===== src/rtl/alu_pkg.sv =====
// Shared opcode encodings and FSM state type for the pipelined execute ALU.
package alu_pkg;

    // ALUCtrl_i opcode encodings (independent of datapath width)
    localparam logic [2:0] ALU_ADD = 3'b000;
    localparam logic [2:0] ALU_SLL = 3'b001;
    localparam logic [2:0] ALU_SUB = 3'b010;
    localparam logic [2:0] ALU_MUL = 3'b011;
    localparam logic [2:0] ALU_XOR = 3'b100;
    localparam logic [2:0] ALU_SRA = 3'b101;  // SRL when sub_srl_i = 1
    localparam logic [2:0] ALU_OR  = 3'b110;
    localparam logic [2:0] ALU_AND = 3'b111;

    // Handshake FSM states
    typedef enum logic [1:0] {
        ST_IDLE = 2'd0,
        ST_MUL  = 2'd1,
        ST_DONE = 2'd2
    } alu_state_t;

endpackage


===== src/rtl/alu_iter_mul.sv =====
// Iterative shift-add multiplier: one partial product per cycle, WIDTH cycles total.
// product_o/done_o are valid combinationally in the final iteration cycle.
module alu_iter_mul #(
    parameter int unsigned WIDTH = 32
) (
    input  logic             clk_i,
    input  logic             rst_i,
    input  logic             start_i,
    input  logic [WIDTH-1:0] a_i,
    input  logic [WIDTH-1:0] b_i,
    output logic             done_o,
    output logic [WIDTH-1:0] product_o
);

    localparam int unsigned   CW   = $clog2(WIDTH);
    localparam logic [CW-1:0] LAST = CW'(WIDTH - 1);

    logic [WIDTH-1:0] mcand;
    logic [WIDTH-1:0] mplier;
    logic [WIDTH-1:0] acc;
    logic [WIDTH-1:0] acc_next;
    logic [CW-1:0]    cnt;
    logic             run;

    // Accumulate the current partial product; exposes the finished sum on the last step
    always_comb begin
        acc_next  = acc + (mplier[0] ? mcand : '0);
        done_o    = run && (cnt == LAST);
        product_o = acc_next;
    end

    // Operand latch on start, then one shift-add step per cycle until the count runs out
    always_ff @(posedge clk_i or posedge rst_i) begin
        if (rst_i) begin
            mcand  <= '0;
            mplier <= '0;
            acc    <= '0;
            cnt    <= '0;
            run    <= 1'b0;
        end else if (start_i) begin
            mcand  <= a_i;
            mplier <= b_i;
            acc    <= '0;
            cnt    <= '0;
            run    <= 1'b1;
        end else if (run) begin
            acc    <= acc_next;
            mcand  <= mcand << 1;
            mplier <= mplier >> 1;
            if (cnt == LAST) begin
                cnt <= '0;
                run <= 1'b0;
            end else begin
                cnt <= cnt + 1'b1;
            end
        end
    end

endmodule


===== src/rtl/alu_pipe.sv =====
// Registered, valid/ready handshaked execute ALU. Single-cycle ops finish in one
// cycle; MUL occupies the block for WIDTH cycles via the iterative multiplier.
module alu_pipe
    import alu_pkg::*;
#(
    parameter int unsigned WIDTH = 32
) (
    input  logic             clk_i,
    input  logic             rst_i,
    input  logic             valid_i,
    output logic             ready_o,
    input  logic [WIDTH-1:0] data1_i,
    input  logic [WIDTH-1:0] data2_i,
    input  logic [2:0]       ALUCtrl_i,
    input  logic             sub_srl_i,
    output logic             valid_o,
    input  logic             ready_i,
    output logic [WIDTH-1:0] data_o,
    output logic             zero_o,
    output logic             busy_o
);

    localparam int unsigned SHW = $clog2(WIDTH);

    alu_state_t       state;
    logic             accept;
    logic             is_mul;
    logic [SHW-1:0]   shamt;
    logic [WIDTH-1:0] alu_res;
    logic             mul_done;
    logic [WIDTH-1:0] mul_res;

    // Handshake: ready while idle, or while presenting a result that is being consumed
    always_comb begin
        ready_o = (state == ST_IDLE) || ((state == ST_DONE) && ready_i);
        accept  = valid_i && ready_o;
        is_mul  = (ALUCtrl_i == ALU_MUL);
        busy_o  = (state == ST_MUL);
        shamt   = data2_i[SHW-1:0];
    end

    // Single-cycle result mux; MUL result comes from the iterative unit instead
    always_comb begin
        alu_res = '0;
        case (ALUCtrl_i)
            ALU_ADD: alu_res = data1_i + data2_i;
            ALU_SLL: alu_res = data1_i << shamt;
            ALU_SUB: alu_res = data1_i - data2_i;
            ALU_MUL: alu_res = '0;
            ALU_XOR: alu_res = data1_i ^ data2_i;
            ALU_SRA: alu_res = sub_srl_i ? (data1_i >> shamt)
                                         : WIDTH'($signed(data1_i) >>> shamt);
            ALU_OR:  alu_res = data1_i | data2_i;
            ALU_AND: alu_res = data1_i & data2_i;
            default: alu_res = '0;
        endcase
    end

    alu_iter_mul #(
        .WIDTH(WIDTH)
    ) u_mul (
        .clk_i    (clk_i),
        .rst_i    (rst_i),
        .start_i  (accept && is_mul),
        .a_i      (data1_i),
        .b_i      (data2_i),
        .done_o   (mul_done),
        .product_o(mul_res)
    );

    // Control FSM with registered result, valid and zero flag
    always_ff @(posedge clk_i or posedge rst_i) begin
        if (rst_i) begin
            state   <= ST_IDLE;
            valid_o <= 1'b0;
            data_o  <= '0;
            zero_o  <= 1'b1;
        end else begin
            case (state)
                ST_IDLE, ST_DONE: begin
                    // accept already implies ready_i when in DONE
                    if (accept) begin
                        if (is_mul) begin
                            state   <= ST_MUL;
                            valid_o <= 1'b0;
                        end else begin
                            state   <= ST_DONE;
                            valid_o <= 1'b1;
                            data_o  <= alu_res;
                            zero_o  <= (alu_res == '0);
                        end
                    end else if ((state == ST_DONE) && ready_i) begin
                        state   <= ST_IDLE;
                        valid_o <= 1'b0;
                    end
                end
                ST_MUL: begin
                    if (mul_done) begin
                        state   <= ST_DONE;
                        valid_o <= 1'b1;
                        data_o  <= mul_res;
                        zero_o  <= (mul_res == '0);
                    end
                end
                default: begin
                    state   <= ST_IDLE;
                    valid_o <= 1'b0;
                end
            endcase
        end
    end

endmodule


===== config.mk =====
export PLATFORM = asap7
export DESIGN_NAME = alu_pipe
export DESIGN_NICKNAME = d
export VERILOG_FILES = /design/src/rtl/alu_pkg.sv /design/src/rtl/alu_iter_mul.sv /design/src/rtl/alu_pipe.sv
export SDC_FILE = /design/constraint.sdc
export NUM_CORES = 1
export LEC_CHECK = 0
export ABC_AREA = 1
export BUFFER_PORTS_ARGS = -buffer_cell BUFx2_ASAP7_75t_R
export CAP_MARGIN = 10
export CORE_UTILIZATION = 50
export CORNER = TC
export DETAILED_ROUTE_END_ITERATION = 6
export PLACE_DENSITY_LB_ADDON = 0.08
export SLEW_MARGIN = 0
export SYNTH_ARGS = -nofsm -noshare
export SYNTH_HDL_FRONTEND = slang
export SYNTH_SLANG_ARGS = --single-unit

===== constraint.sdc =====
# times in ps, capacitances in fF
create_clock -name clk_i -period 820 [get_ports clk_i]
set_clock_uncertainty 5 [all_clocks]
set_input_delay 164 -clock clk_i [delete_from_list [all_inputs] [get_ports clk_i]]
set_output_delay 164 -clock clk_i [all_outputs]
set_load 0.5 [all_outputs]

* Word-level counts from Yosys, hierarchy flattened
Index checks and enable logic that the tools add are counted.
** Cells by class
- $add $sub $neg :: 4
- Equal/unequal tests :: 14
- Shift operators :: 3
- Multiplexer cells :: 33
- Bitwise gates (word level) :: 3
- Reductions and logical operators :: 14
** Operator list (count)
- 32-bit 2-to-1 mux :: 11
- 32-bit case mux with 8 select lines :: 1
- 32-bit adder :: 2
- 32-bit logical NOT :: 2
- 32-bit case mux with 2 select lines :: 1
- 32-bit AND :: 1
- 32-bit OR :: 1
- 32-bit by 5-bit << shifter with 32-bit output :: 1
- 32-bit by 5-bit right shift with 32-bit output :: 1
- 32-bit by 5-bit >>> shifter with 32-bit output :: 1
- 32-bit subtractor :: 1
- 32-bit XOR :: 1
- 5-bit 2-to-1 mux :: 3
- 3-bit == test (second input constant) :: 4
- 1-bit 2-to-1 mux :: 10
- 2-bit 2-to-1 mux :: 4
- 3-bit by 2-bit == test with 1-bit output (second input constant) :: 2
- 5-bit by 1-bit adder with 5-bit output (second input constant) :: 1
- 5-bit == test (second input constant) :: 1
- 1-bit logical AND :: 4
- 2-bit != test (second input constant) :: 2
- 1-bit case mux with 2 select lines :: 2
- 2-bit case mux with 2 select lines :: 1
- 4-bit AND reduction :: 1
- other kinds (11) :: 12
** Storage, ports and cells
- Bits in registers :: 138
- Word-level logic and storage cells :: 80

* Longest topological paths before layout
Gate-level depths: netlist of run 1.
- Depth in word-level cells :: 7
- Gate-level depth with buffers :: 24

* Modules after synthesis
A second synthesis of run 1 with hierarchy kept.
** Unflattened totals
- Cell total of the unflattened synthesis :: 2835
- Area total of the unflattened synthesis :: 309.460 um^2
** By module, submodules not included
- alu_pipe :: times used 1, cells an instance 1872, area an instance 185.997 um^2, sequential area each 13.268 um^2
- alu_iter_mul :: times used 1, cells an instance 963, area an instance 123.463 um^2, sequential area each 38.666 um^2

* Least setup slack after synthesis of run 1
OpenSTA, ideal clock, no wires.
- Path kind :: input -> register
- Start point :: input data2_i[0]
- End point :: register data_o[29]
- Setup time :: 26.9 ps
- Arrival time :: 591.2 ps
- Path slack :: 196.9 ps
- Stages :: 21
- Buffers on the path :: 2
- Cells stage by stage :: BUFx6f NOR2x2 BUFx12f NAND2x2 NOR3x2 AOI21x1 AND2x2 OAI21x1 NAND2x2 INVx2 NAND2x2 NOR2x1 AOI21x1 OAI21x1 AOI21x1 INVx1 NAND2x1 AOI21x1 AO21x1 AO21x1 OAI21x1
** On the way
- Word-level cells in the longest chain between the ends :: 6
- Elaborated cells on any way between the ends :: 10
- Those cells by class :: add/sub (2); shift (3); mux (5)
** Ends and longest elaborated chain
- start: declaration :: RTL line alu_pipe.sv:13 : input logic [WIDTH-1:0] data2_i,
- parallel branches: the longest is 2 deep, another holds 32-bit subtractor
- 32-bit case mux with 8 select lines * :: RTL line alu_pipe.sv:45 : case (ALUCtrl_i)
- 32-bit 2-to-1 mux * :: RTL line alu_pipe.sv:83 : if (is_mul) begin
- 32-bit 2-to-1 mux * :: RTL line alu_pipe.sv:82 : if (accept) begin
- 32-bit case mux with 2 select lines * :: RTL line alu_pipe.sv:79 : case (state)
- end signal: assignment :: RTL line alu_pipe.sv:89 : data_o <= alu_res;
- end signal: assignment :: RTL line alu_pipe.sv:101 : data_o <= mul_res;
- end: declaration :: RTL line alu_pipe.sv:18 : output logic [WIDTH-1:0] data_o,
Mark *: on every way between the ends. The select of a mux whose other input is x is not followed.
A chain may end at the register's enable or synchronous reset.

* Worst setup path in the final report of run 1
- Start point :: input data2_i[1]
- End point :: register zero_o
** On the way
- Word-level cells in the longest chain between the ends :: 7
- Elaborated cells on any way between the ends :: 14
- Those cells by class :: add/sub (2); shift (3); mux (5); bitwise (3); reduce/logical (1)
** Ends and longest elaborated chain
- parallel branches: the longest is 2 deep, another holds 32-bit subtractor
- 32-bit case mux with 8 select lines * :: RTL line alu_pipe.sv:45
- 32-bit logical NOT * :: RTL line alu_pipe.sv:90 : zero_o <= (alu_res == '0);
- 1-bit 2-to-1 mux * :: RTL line alu_pipe.sv:83
- 1-bit 2-to-1 mux * :: RTL line alu_pipe.sv:82
- 1-bit case mux with 2 select lines * :: RTL line alu_pipe.sv:79
- end signal: assignment :: RTL line alu_pipe.sv:90
- end signal: assignment :: RTL line alu_pipe.sv:102 : zero_o <= (mul_res == '0);
- end: declaration :: RTL line alu_pipe.sv:19 : output logic zero_o,
Marks and branches as above.

==> flow_metrics.py, run 1 <==
metrics = {
    "status": {
        "status": "complete, no violations",
    },
    "logic_synthesis": {
        "yosysTopAreaCell": "DFFASRHQNx1",
        "yosysMostFrequentCell": "INVx1",
        "synth_area_um2": 283,
        "ys_ff_latch": 137,
        "netlist_top_cells_count": "INVx1 (361), NAND2x1 (285), AO21x1 (264)",
        "syn_inst": 2615,
        "ys_async_sr_fraction_pct": 100,
        "yosys_warnings": 1,
        "synth_cell_types": 45,
        "synthTopCellsByArea": "DFFASRHQNx1 (18%), NAND2x1 (8.8%), AOI21x1 (8.7%)",
        "yosysSeqAreaShare_pct": 18.4,
        "syn_area_per_cell_um2": 0.108,
        "synth_flop_cell": "DFFASRHQNx1",
        "synth_top_area_share_pct": 18.4,
    },
    "timing": {
        "period_needed_ps": 687,
        "tns_ps": 0,
        "fmax_mhz": 1460,
        "finalSetupViolCount": 0,
        "slew_headroom_pct": 28.4,
        "rsz0062_at_grt": "false",
        "worst_slew_pin_slew_ps": 229,
        "finalCritPeriodShare_pct": 83.7,
        "drv_slew": 0,
        "hold_violations": 0,
    },
    "cts": {
        "ctsResizeCount": 0,
        "clockRootBuffer": "BUFx8",
        "cts_hold_buf": 0,
        "htree_num_levels": 4,
        "clockBufferDepth": 2,
        "cts.sinks": 137,
        "cts_tree": "built",
        "worst_skew_pair.late_latency_ps": 88,
        "post-cts-setup-buffers": 0,
        "path_clk_slew_ps": 12,
        "cts_inserted_buffers": 17,
    },
    "die": {
        "die_height_um": 25.8,
        "start_util_pct": 50.8,
        "ios": 108,
        "fp.dieArea_um2": 664,
        "core_um2": 557,
        "die_x_um": 25.8,
        "rows": 87,
    },
    "critical_path": {
        "cp_max_fo": 20,
        "worstSetupEndpoint": "zero_o",
        "cp_slowest_cell": "NOR2x2",
        "cp.depth": 20,
        "worst-setup-path-type": "input port to flip-flop",
        "cp.buffers_inverters": 1,
        "worst-endpoint-required_ps": 870,
        "setup.worst_path.start_class": "input port",
        "crit_family": "simple AND/OR/NAND/NOR gates",
        "ff2ff_setup_slack_ps": 203,
        "r2r_cells": 22,
        "critPathMaxStageDelay_ps": 61,
        "r2r-start": "u_mul.mplier[0]",
        "reg2reg_to": "zero_o",
        "worstSetupStartpoint": "data2_i[1]",
        "cp-end-kind": "flip-flop",
        "crit_top_cell": "AOI21x1",
        "path_cells": "BUFx2 -> NOR2x2 -> NAND2x2 -> NOR3x1 -> NAND2x1 -> AOI21x1 -> OAI21x1 -> NAND2x2 -> NOR2x1 -> NAND2x1 -> NOR2x1 -> NOR2x1 -> OAI21x1 -> AOI21x1 -> OR2x2 -> AOI21x1 -> NAND2x1 -> NOR2x1 -> AOI21x1 -> AOI21x1",
        "arrival_ps": 736,
    },
    "drt": {
        "postRouteAntennaNets": 0,
        "wl_m3_mm": 4.28,
        "drtIter0Drc": 554,
        "wl_m2_mm": 2.95,
        "drt-pass1-iter-count": 6,
        "vias": 24295,
        "vias_per_cell": 8.28,
        "wl_per_cell_um": 2.86,
        "wl_m4_um": 977,
        "finalWirelength_mm": 8.40,
        "drc": 0,
    },
    "placement": {
        "dp_hpwl_mm": 6.89,
        "dp.cells": 2904,
        "routabilityCongestion": 0.658,
        "port_buffers": 107,
    },
    "min_path": {
        "worst_hold_path_type": "flip-flop to flip-flop",
    },
    "power": {
        "combPwrFrac_pct": 54.6,
        "vdd_drop_max_mv": 1.71,
        "p_clk_share_pct": 20.1,
        "seq_power_share_pct": 25.2,
        "sw_frac_of_total_pct": 43.0,
        "powerDensity_mw_per_mm2": 4280,
        "power_switching_mw": 0.552,
        "internal-power_mw": 0.730,
        "power.leakage_nw": 217,
    },
    "cells_and_area": {
        "nNetsFinal": 2823,
        "antennaDiodeCount": 0,
        "areaGrowthSynthToFinish_pct": 5.92,
        "stdcell_count": 2935,
        "fill_cells": 3267,
        "drive_gt1_share_pct": 19.7,
    },
    "global_routing": {
        "grt_max_degree": 84,
        "grt_pass1_wl_mm": 12.4,
        "grt_overflow": 0,
        "grt_pass1_vias": 21368,
        "track_usage_pct": 15.1,
    },
    "job": {
        "drv_cap": 0,
    },
}
-- cell usage in the layout (no fill, tap or decap), types with 11 or more instances in the layout --
| cell | instances |
|---|---|
| OA21x2 | 86 |
| NAND2x2 | 11 |
| NAND3x1 | 31 |
| AND2x2 | 154 |
| AOI21x1 | 210 |
| AND3x1 | 119 |
| XOR2x2 | 48 |
| INVx1 | 358 |
| BUFx2 | 108 |
| DFFASRHQNx1 | 137 |
| TIEHIx1 | 137 |
| BUFx16f | 16 |
| OA211x2 | 22 |
| NAND2x1 | 285 |
| AO22x1 | 47 |
| OAI21x1 | 194 |
| NOR3x1 | 17 |
| NOR2x1 | 253 |
| AO32x1 | 35 |
| OR3x1 | 49 |
| BUFx3 | 28 |
| AO221x1 | 49 |
| AO21x1 | 264 |
| XNOR2x2 | 13 |
-- power groups by stage --
| stage | clock, mW | sequential (mW) | combinational, mW |
|---|---|---|---|
| 3_3_place_gp | 0 | 0.326 | 0.691 |
| 3_5_place_dp | 0 | 0.327 | 0.696 |
| 5_1_grt | 0.268 | 0.328 | 0.733 |
| 2_1_floorplan | 0 | 0.321 | 0.588 |
| 6_report | 0.258 | 0.324 | 0.701 |
| 4_1_cts | 0.260 | 0.324 | 0.698 |
-- registers in the layout, indices dropped and copies added (netlist names) --
signal / cells
data_o: 32
state: 1
u_mul.acc: 32
u_mul.cnt: 5
u_mul.mcand: 32
u_mul.mplier: 32
u_mul.run: 1
valid_o: 1
zero_o: 1
-- through the flow --
step           worst slack (ps)  utilization [%]  hold slack [ps]  power (mW)  cell area, um2
2_1_floorplan               130                -             49.8       0.909             289
3_3_place_gp               78.3             52.5             51.7        1.02             292
3_5_place_dp               69.9             52.5             52.0        1.02             292
4_1_cts                     156             53.8             51.7        1.28             299
5_1_grt                     120             53.8             53.6        1.33             299
6_report                    133             53.8             51.7        1.28             299
-- worst min path at each step --
stage	to	slack [ps]	from	cells past startpoint
floorplan	data_o[12]	50	data_o[12]	1
global placement	data_o[12]	52	data_o[12]	1
detailed placement	data_o[12]	52	data_o[12]	1
CTS	data_o[12]	52	data_o[12]	1
global route	data_o[12]	54	data_o[12]	1
finish	data_o[12]	52	data_o[12]	1
-- layout make-up --
type	count	area, um2	area share, %
multi-input cells	1948	202	67.5
flip-flops and latches	137	51.9	17.3
inverters	367	16.2	5.43
repair buffers	141	11.1	3.72
clock buffers	22	6.14	2.05
tie cells	137	5.99	2.00
well taps	174	5.07	1.69
clock inverters	9	0.773	0.258
-- metal layers --
metal | vias to the layer above | part of all wire [%] | track usage (%)
M1 | 8881 | - | -
M5 | 0 | 2.3 | 2.80
M7 | - | 0 | 0
M6 | 0 | 0 | 0
M4 | 156 | 12 | 3.79
M2 | 13555 | 35 | 34.5
M3 | 1703 | 51 | 31.9
-- kinds of logic (layout without fill, tap and decap cells) --
kind of cell | Yosys count | in the layout | share of synthesized area, %
AOI/OAI and AO/OA | 929 | 929 | 36.3
xor gates and xnor gates | 62 | 62 | 3.52
adders and majority gates | 5 | 5 | 0.284
buffers and inverters | 529 | 539 | 10.1
DFF | 137 | 137 | 18.4
other | 1 | 137 | 0.0155
and+or+nand+nor | 952 | 952 | 31.4
Note: power is estimated with default switching activity, not from simulation.
==> run 2: changes to the inputs <==
==> constraint.sdc (replaced) <==
# times in ps, capacitances in fF
create_clock -name clk_i -period 655 [get_ports clk_i]
set_clock_uncertainty 5 [all_clocks]
set_input_delay 131 -clock clk_i [delete_from_list [all_inputs] [get_ports clk_i]]
set_output_delay 131 -clock clk_i [all_outputs]
set_load 0.5 [all_outputs]
==> run 2 against run 1 <==
Compared with the run above: sequential power grew 25%; final cell count rose by 1.8%; cell area rose by 1.9%; flip-flop and latch count did not move; utilization is 0.99 points higher; critical path type unchanged; non-clock buffer count grew 53; power grew 27%; highest routed layer is now M6; wire length increased by 1.1%; via count rose by 0.51%; die area stayed put; first-iteration DRC count rose by 5.1%.
==> flow_metrics.py, run 2 (synthesis gave the netlist of run 1 again) <==
metrics = {
    "cells_and_area": {
        "fill_cells": 3328,
        "final_common_cell": "INVx1",
        "drive_gt1_share_pct": 21.2,
        "regArea_um2": 51.9,
        "antennaDiodeCount": 0,
        "final_cell_mix": "INVx1 (358), NAND2x1 (285), AO21x1 (264)",
        "stdcell_area_um2": 305,
        "areaGrowthSynthToFinish_pct": 7.88,
        "stdcell_count": 2989,
        "multiInputGateArea_um2": 202,
        "nNetsFinal": 2876,
        "utilization_pct": 54.8,
    },
    "cts": {
        "path_clk_slew_ps": 13,
        "clockRootBuffer": "BUFx8",
        "cts_inserted_buffers": 17,
        "ctsResizeCount": 0,
        "post-cts-setup-buffers": 0,
        "cts.sinks": 137,
        "clockBufferDepth": 2,
        "cts_tree": "built",
        "cts_hold_buf": 0,
        "worst_skew_pair.late_latency_ps": 89,
        "htree_num_levels": 4,
    },
    "critical_path": {
        "worst-setup-path-type": "input port to flip-flop",
        "worst-endpoint-required_ps": 703,
        "r2r_cells": 19,
        "crit_top_cell": "OAI21x1",
        "critPathMaxStageDelay_ps": 39,
        "cp_slowest_cell": "NAND2x2",
        "setup.worst_path.start_class": "input port",
        "cp_max_fo": 10,
        "arrival_ps": 621,
        "ff2ff_setup_slack_ps": 107,
        "cp-end-kind": "flip-flop",
        "path_cells": "BUFx2 -> NOR2x2 -> NAND2x2 -> BUFx6f -> OAI21x1 -> AND2x2 -> OAI21x1 -> NAND2x1 -> NAND2x1 -> INVx1 -> NAND2x1 -> NOR2x1 -> OAI21x1 -> AND2x2 -> OAI21x1 -> AOI21x1 -> INVx1 -> NAND2x1 -> AOI21x1 -> AO21x1 -> AO21x1 -> OAI21x1",
    },
    "die": {
        "die_x_um": 25.8,
        "core_um2": 557,
        "fp.dieArea_um2": 664,
        "rows": 87,
        "start_util_pct": 50.8,
        "die_height_um": 25.8,
        "ios": 108,
    },
    "min_path": {
        "whs_path_depth": 1,
        "worst_hold_path_type": "flip-flop to flip-flop",
    },
    "timing": {
        "drv_slew": 0,
        "fmax_mhz": 1740,
        "period_needed_ps": 573,
        "finalSetupViolCount": 0,
        "rsz0062_at_grt": "false",
        "slew_headroom_pct": 29.7,
        "finalCritPeriodShare_pct": 87.5,
        "hold_violations": 0,
        "tns_ps": 0,
        "layout_setup_ws_ps": 81.7,
        "holdWs_ps": 51.3,
        "worst_slew_pin_slew_ps": 225,
    },
    "global_routing": {
        "grt-busiest-layer": "M2",
        "use_m2_pct": 35.7,
        "track_usage_pct": 15.2,
        "use_m4_pct": 2.95,
        "grt_pass1_vias": 21215,
        "use_m3_pct": 31.8,
        "grt_max_degree": 94,
        "grt_overflow": 0,
        "grt_pass1_wl_mm": 12.5,
    },
    "drt": {
        "finalWirelength_mm": 8.49,
        "wl_per_cell_um": 2.84,
        "vias": 24418,
        "drt-pass1-iter-count": 4,
        "drtIter0Drc": 582,
        "postRouteAntennaNets": 0,
        "drc": 0,
        "vias_per_cell": 8.17,
    },
    "placement": {
        "dpl_cell_area_um2": 298,
        "port_buffers": 107,
        "dp_hpwl_mm": 6.97,
        "pre_cts_ws_ps": 10.0,
        "routabilityCongestion": 0.660,
        "dp.cells": 2957,
    },
    "power": {
        "vdd_drop_max_mv": 2.45,
        "power_mw": 1.63,
        "powerDensity_mw_per_mm2": 5340,
        "power.leakage_nw": 225,
    },
    "job": {
        "drv_cap": 0,
    },
    "status": {
        "status": "complete, no violations",
    },
}
## run 2: cell types whose count changed in the layout (fill, tap and decap cells not counted)
cell	before	now
BUFx2	108	107
INVx5	3	1
INVx3	4	5
BUFx10	2	3
INVx4	4	3
BUFx6f	6	15
BUFx3	28	72
INVx6	0	1
BUFx8	3	5
## run 2: report_power, final
part	switching, mW	internal, mW
Combinational	0.523	0.362
Clock	0.120	0.218
Sequential	0.0484	0.357
Total	0.691	0.937
## run 2: final cells by class
cell class	count	area share (%)
multi-input combinational	1948	66.3
sequential	137	17.0
timing repair buffer	194	5.34
inverter	367	5.33
clock buffer	24	2.17
tie	137	1.97
tap	174	1.66
clock inverter	8	0.220
## run 2: layer usage
layer,vias up,wire [um]
M1,8987,-
M2,13603,2990
M3,1690,4300
M4,134,989
M5,4,207
M6,0,1
M7,-,0
## run 2: worst paths after layout
| check | from | end |
|---|---|---|
| worst max-delay path | ALUCtrl_i[2] | data_o[29] |
| worst min-delay path | data_o[8] | data_o[8] |
| worst max register to register | u_mul.mplier[0] | zero_o |
| worst min register to register | data_o[8] | data_o[8] |
| max in group asynchronous | rst_i | u_mul.acc[10] |
| min in group asynchronous | rst_i | u_mul.mplier[0] |
## run 2: worst max-delay path, delay by kind of cell
kind,cells,cell delay [ps]
AOI/OAI and AO/OA,9,174
and+or+nand+nor,9,226
buffers and inverters,4,82
==> run 3: changes to the inputs <==
==> constraint.sdc (replaced) <==
# times in ps, capacitances in fF
create_clock -name clk_i -period 510 [get_ports clk_i]
set_clock_uncertainty 5 [all_clocks]
set_input_delay 102 -clock clk_i [delete_from_list [all_inputs] [get_ports clk_i]]
set_output_delay 102 -clock clk_i [all_outputs]
set_load 0.5 [all_outputs]
==> run 3 against run 2 <==
Compared with the run above: register-to-register slack got worse by 100 ps; sequential share of layout area down 1.7 points; utilization up 6.2 points; count of clock-buffer cells in the layout decreased by 3; power increased by 34%; wire length is 4.3% higher; combinational power rose by 40%; clock power increased by 26%; final cell count up 12%.
==> flow_metrics.py, run 3 (synthesis gave the netlist of run 1 again) <==
metrics = {
    "timing": {
        "worst_slew_pin_slew_ps": 290,
        "fmax_mhz": 1970,
        "rsz0062_at_grt": "true",
        "slew_headroom_pct": 9.41,
        "layout_setup_ws_ps": 3.52,
        "finalSetupViolCount": 0,
        "finalCritPeriodShare_pct": 99.3,
        "hold_violations": 0,
        "period_needed_ps": 506,
        "drv_slew": 0,
    },
    "critical_path": {
        "cp-end-kind": "flip-flop",
        "worst-endpoint-required_ps": 563,
        "worst-setup-path-type": "flip-flop to flip-flop",
        "ff2ff_setup_slack_ps": 4,
        "cp_max_fo": 5,
        "arrival_ps": 560,
        "setup.worst_path.start_class": "flip-flop",
    },
    "placement": {
        "routabilityCongestion": 0.663,
        "dp_hpwl_mm": 7.52,
        "port_buffers": 107,
        "dpl_cell_area_um2": 330,
        "pre_cts_ws_ps": -76.6,
    },
    "cts": {
        "cts_tree": "built",
        "worst_skew_pair.late_latency_ps": 85,
        "cts_hold_buf": 0,
        "cts_inserted_buffers": 17,
        "cts.sinks": 137,
        "clockBufferDepth": 2,
        "htree_num_levels": 4,
        "path_clk_slew_ps": 12,
        "clockRootBuffer": "BUFx8",
    },
    "global_routing": {
        "grt_overflow": 0,
        "grt_pass1_wl_mm": 13.1,
        "track_usage_pct": 15.8,
        "grt_pass1_vias": 23052,
        "grt_max_degree": 79,
    },
    "die": {
        "core_um2": 557,
        "die_height_um": 25.8,
        "ios": 108,
        "start_util_pct": 50.8,
        "rows": 87,
        "fp.dieArea_um2": 664,
        "die_x_um": 25.8,
    },
    "drt": {
        "vias": 25986,
        "vias_per_cell": 7.74,
        "wl_m4_mm": 1.14,
        "drt-pass1-iter-count": 5,
        "postRouteAntennaNets": 0,
        "wl_per_cell_um": 2.64,
        "drtIter0Drc": 523,
        "finalWirelength_mm": 8.86,
        "drc": 0,
        "wl_m2_mm": 2.94,
        "wl_m3_mm": 4.62,
    },
    "power": {
        "vdd_drop_max_mv": 3.63,
        "powerDensity_mw_per_mm2": 6440,
        "power.leakage_nw": 276,
    },
    "cells_and_area": {
        "areaGrowthSynthToFinish_pct": 20.1,
        "final_cell_mix": "BUFx3 (417), INVx1 (354), NAND2x1 (280)",
        "stdcell_area_um2": 340,
        "nNetsFinal": 3245,
        "fill_cells": 3240,
        "final_common_cell": "BUFx3",
        "drive_gt1_share_pct": 30.9,
        "antennaDiodeCount": 0,
    },
    "status": {
        "status": "complete, no violations",
    },
    "job": {
        "drv_cap": 0,
    },
    "min_path": {
        "worst_hold_path_type": "input port to asynchronous set/reset pin",
    },
}
run 3: path summary, 6_finish.rpt:
path,cells after the start,to,startpoint
worst max-delay path,21,zero_o,u_mul.mplier[0]
worst min-delay path,2,u_mul.cnt[3],rst_i
worst max register to register,21,zero_o,u_mul.mplier[0]
worst min register to register,1,data_o[1],data_o[1]
max in group asynchronous,3,u_mul.acc[27],rst_i
min in group clk_i,2,u_mul.mplier[31],data2_i[31]
run 3: what timing repair did:
item	in CTS	in global routing
resized for setup	0	16
hold endpoints to repair	0	0
setup buffers	0	19
setup endpoints to repair	0	7
run 3: layout make-up:
class,instances,area [um2],area share (%)
tap,174,5.07,1.49
tie,137,5.99,1.76
timing repair buffer,562,50.0,14.7
clock buffer,21,6.07,1.79
sequential,137,51.9,15.3
clock inverter,11,1.24,0.365
inverter,367,16.3,4.80
multi-input combinational,1949,203,59.8
run 3: through the flow:
step	std cells	total power [mW]	util (%)	hold slack (ps)	setup TNS (ps)
floorplan	2751	1.46	-	49.8	-271
global placement	3306	1.74	59.2	51.8	-894
detailed placement	3306	1.75	59.2	52.5	-1062
CTS	3338	2.17	60.5	38.7	0
global route	3358	2.26	61.0	30.3	-3.69
finish	3358	2.19	61.0	32.1	0
run 3: routing by layer:
metal	GRT usage, %	up-vias	part of all wire [%]
M2	35.8	14286	33
M3	34.5	1851	52
M7	0	-	0
M4	3.59	125	13
M6	0	0	0
M5	2.47	2	1.8
M1	-	9722	-
run 3: where the power goes:
part	switching (mW)	leakage, nW	internal, mW	total, mW
Combinational	0.696	243	0.545	1.24
Clock	0.162	10.8	0.262	0.424
Sequential	0.0623	21.9	0.458	0.521
run 3: critical path: stages (launching register included):
cell and delay (ps):
DFFASRHQNx1 56, BUFx3 28, BUFx3 25, OR3x1 35, NAND2x1 18, INVx1 15, AND2x2 24, AND2x2 21
INVx1 10, OAI21x1 14, AOI21x1 26, BUFx3 25, XNOR2x2 38, NOR2x1 15, NAND3x1 14, NOR2x1 18
OAI21x1 16, NOR3x1 20, NAND3x1 16, NOR3x1 17, AOI21x1 13, AOI21x1 12
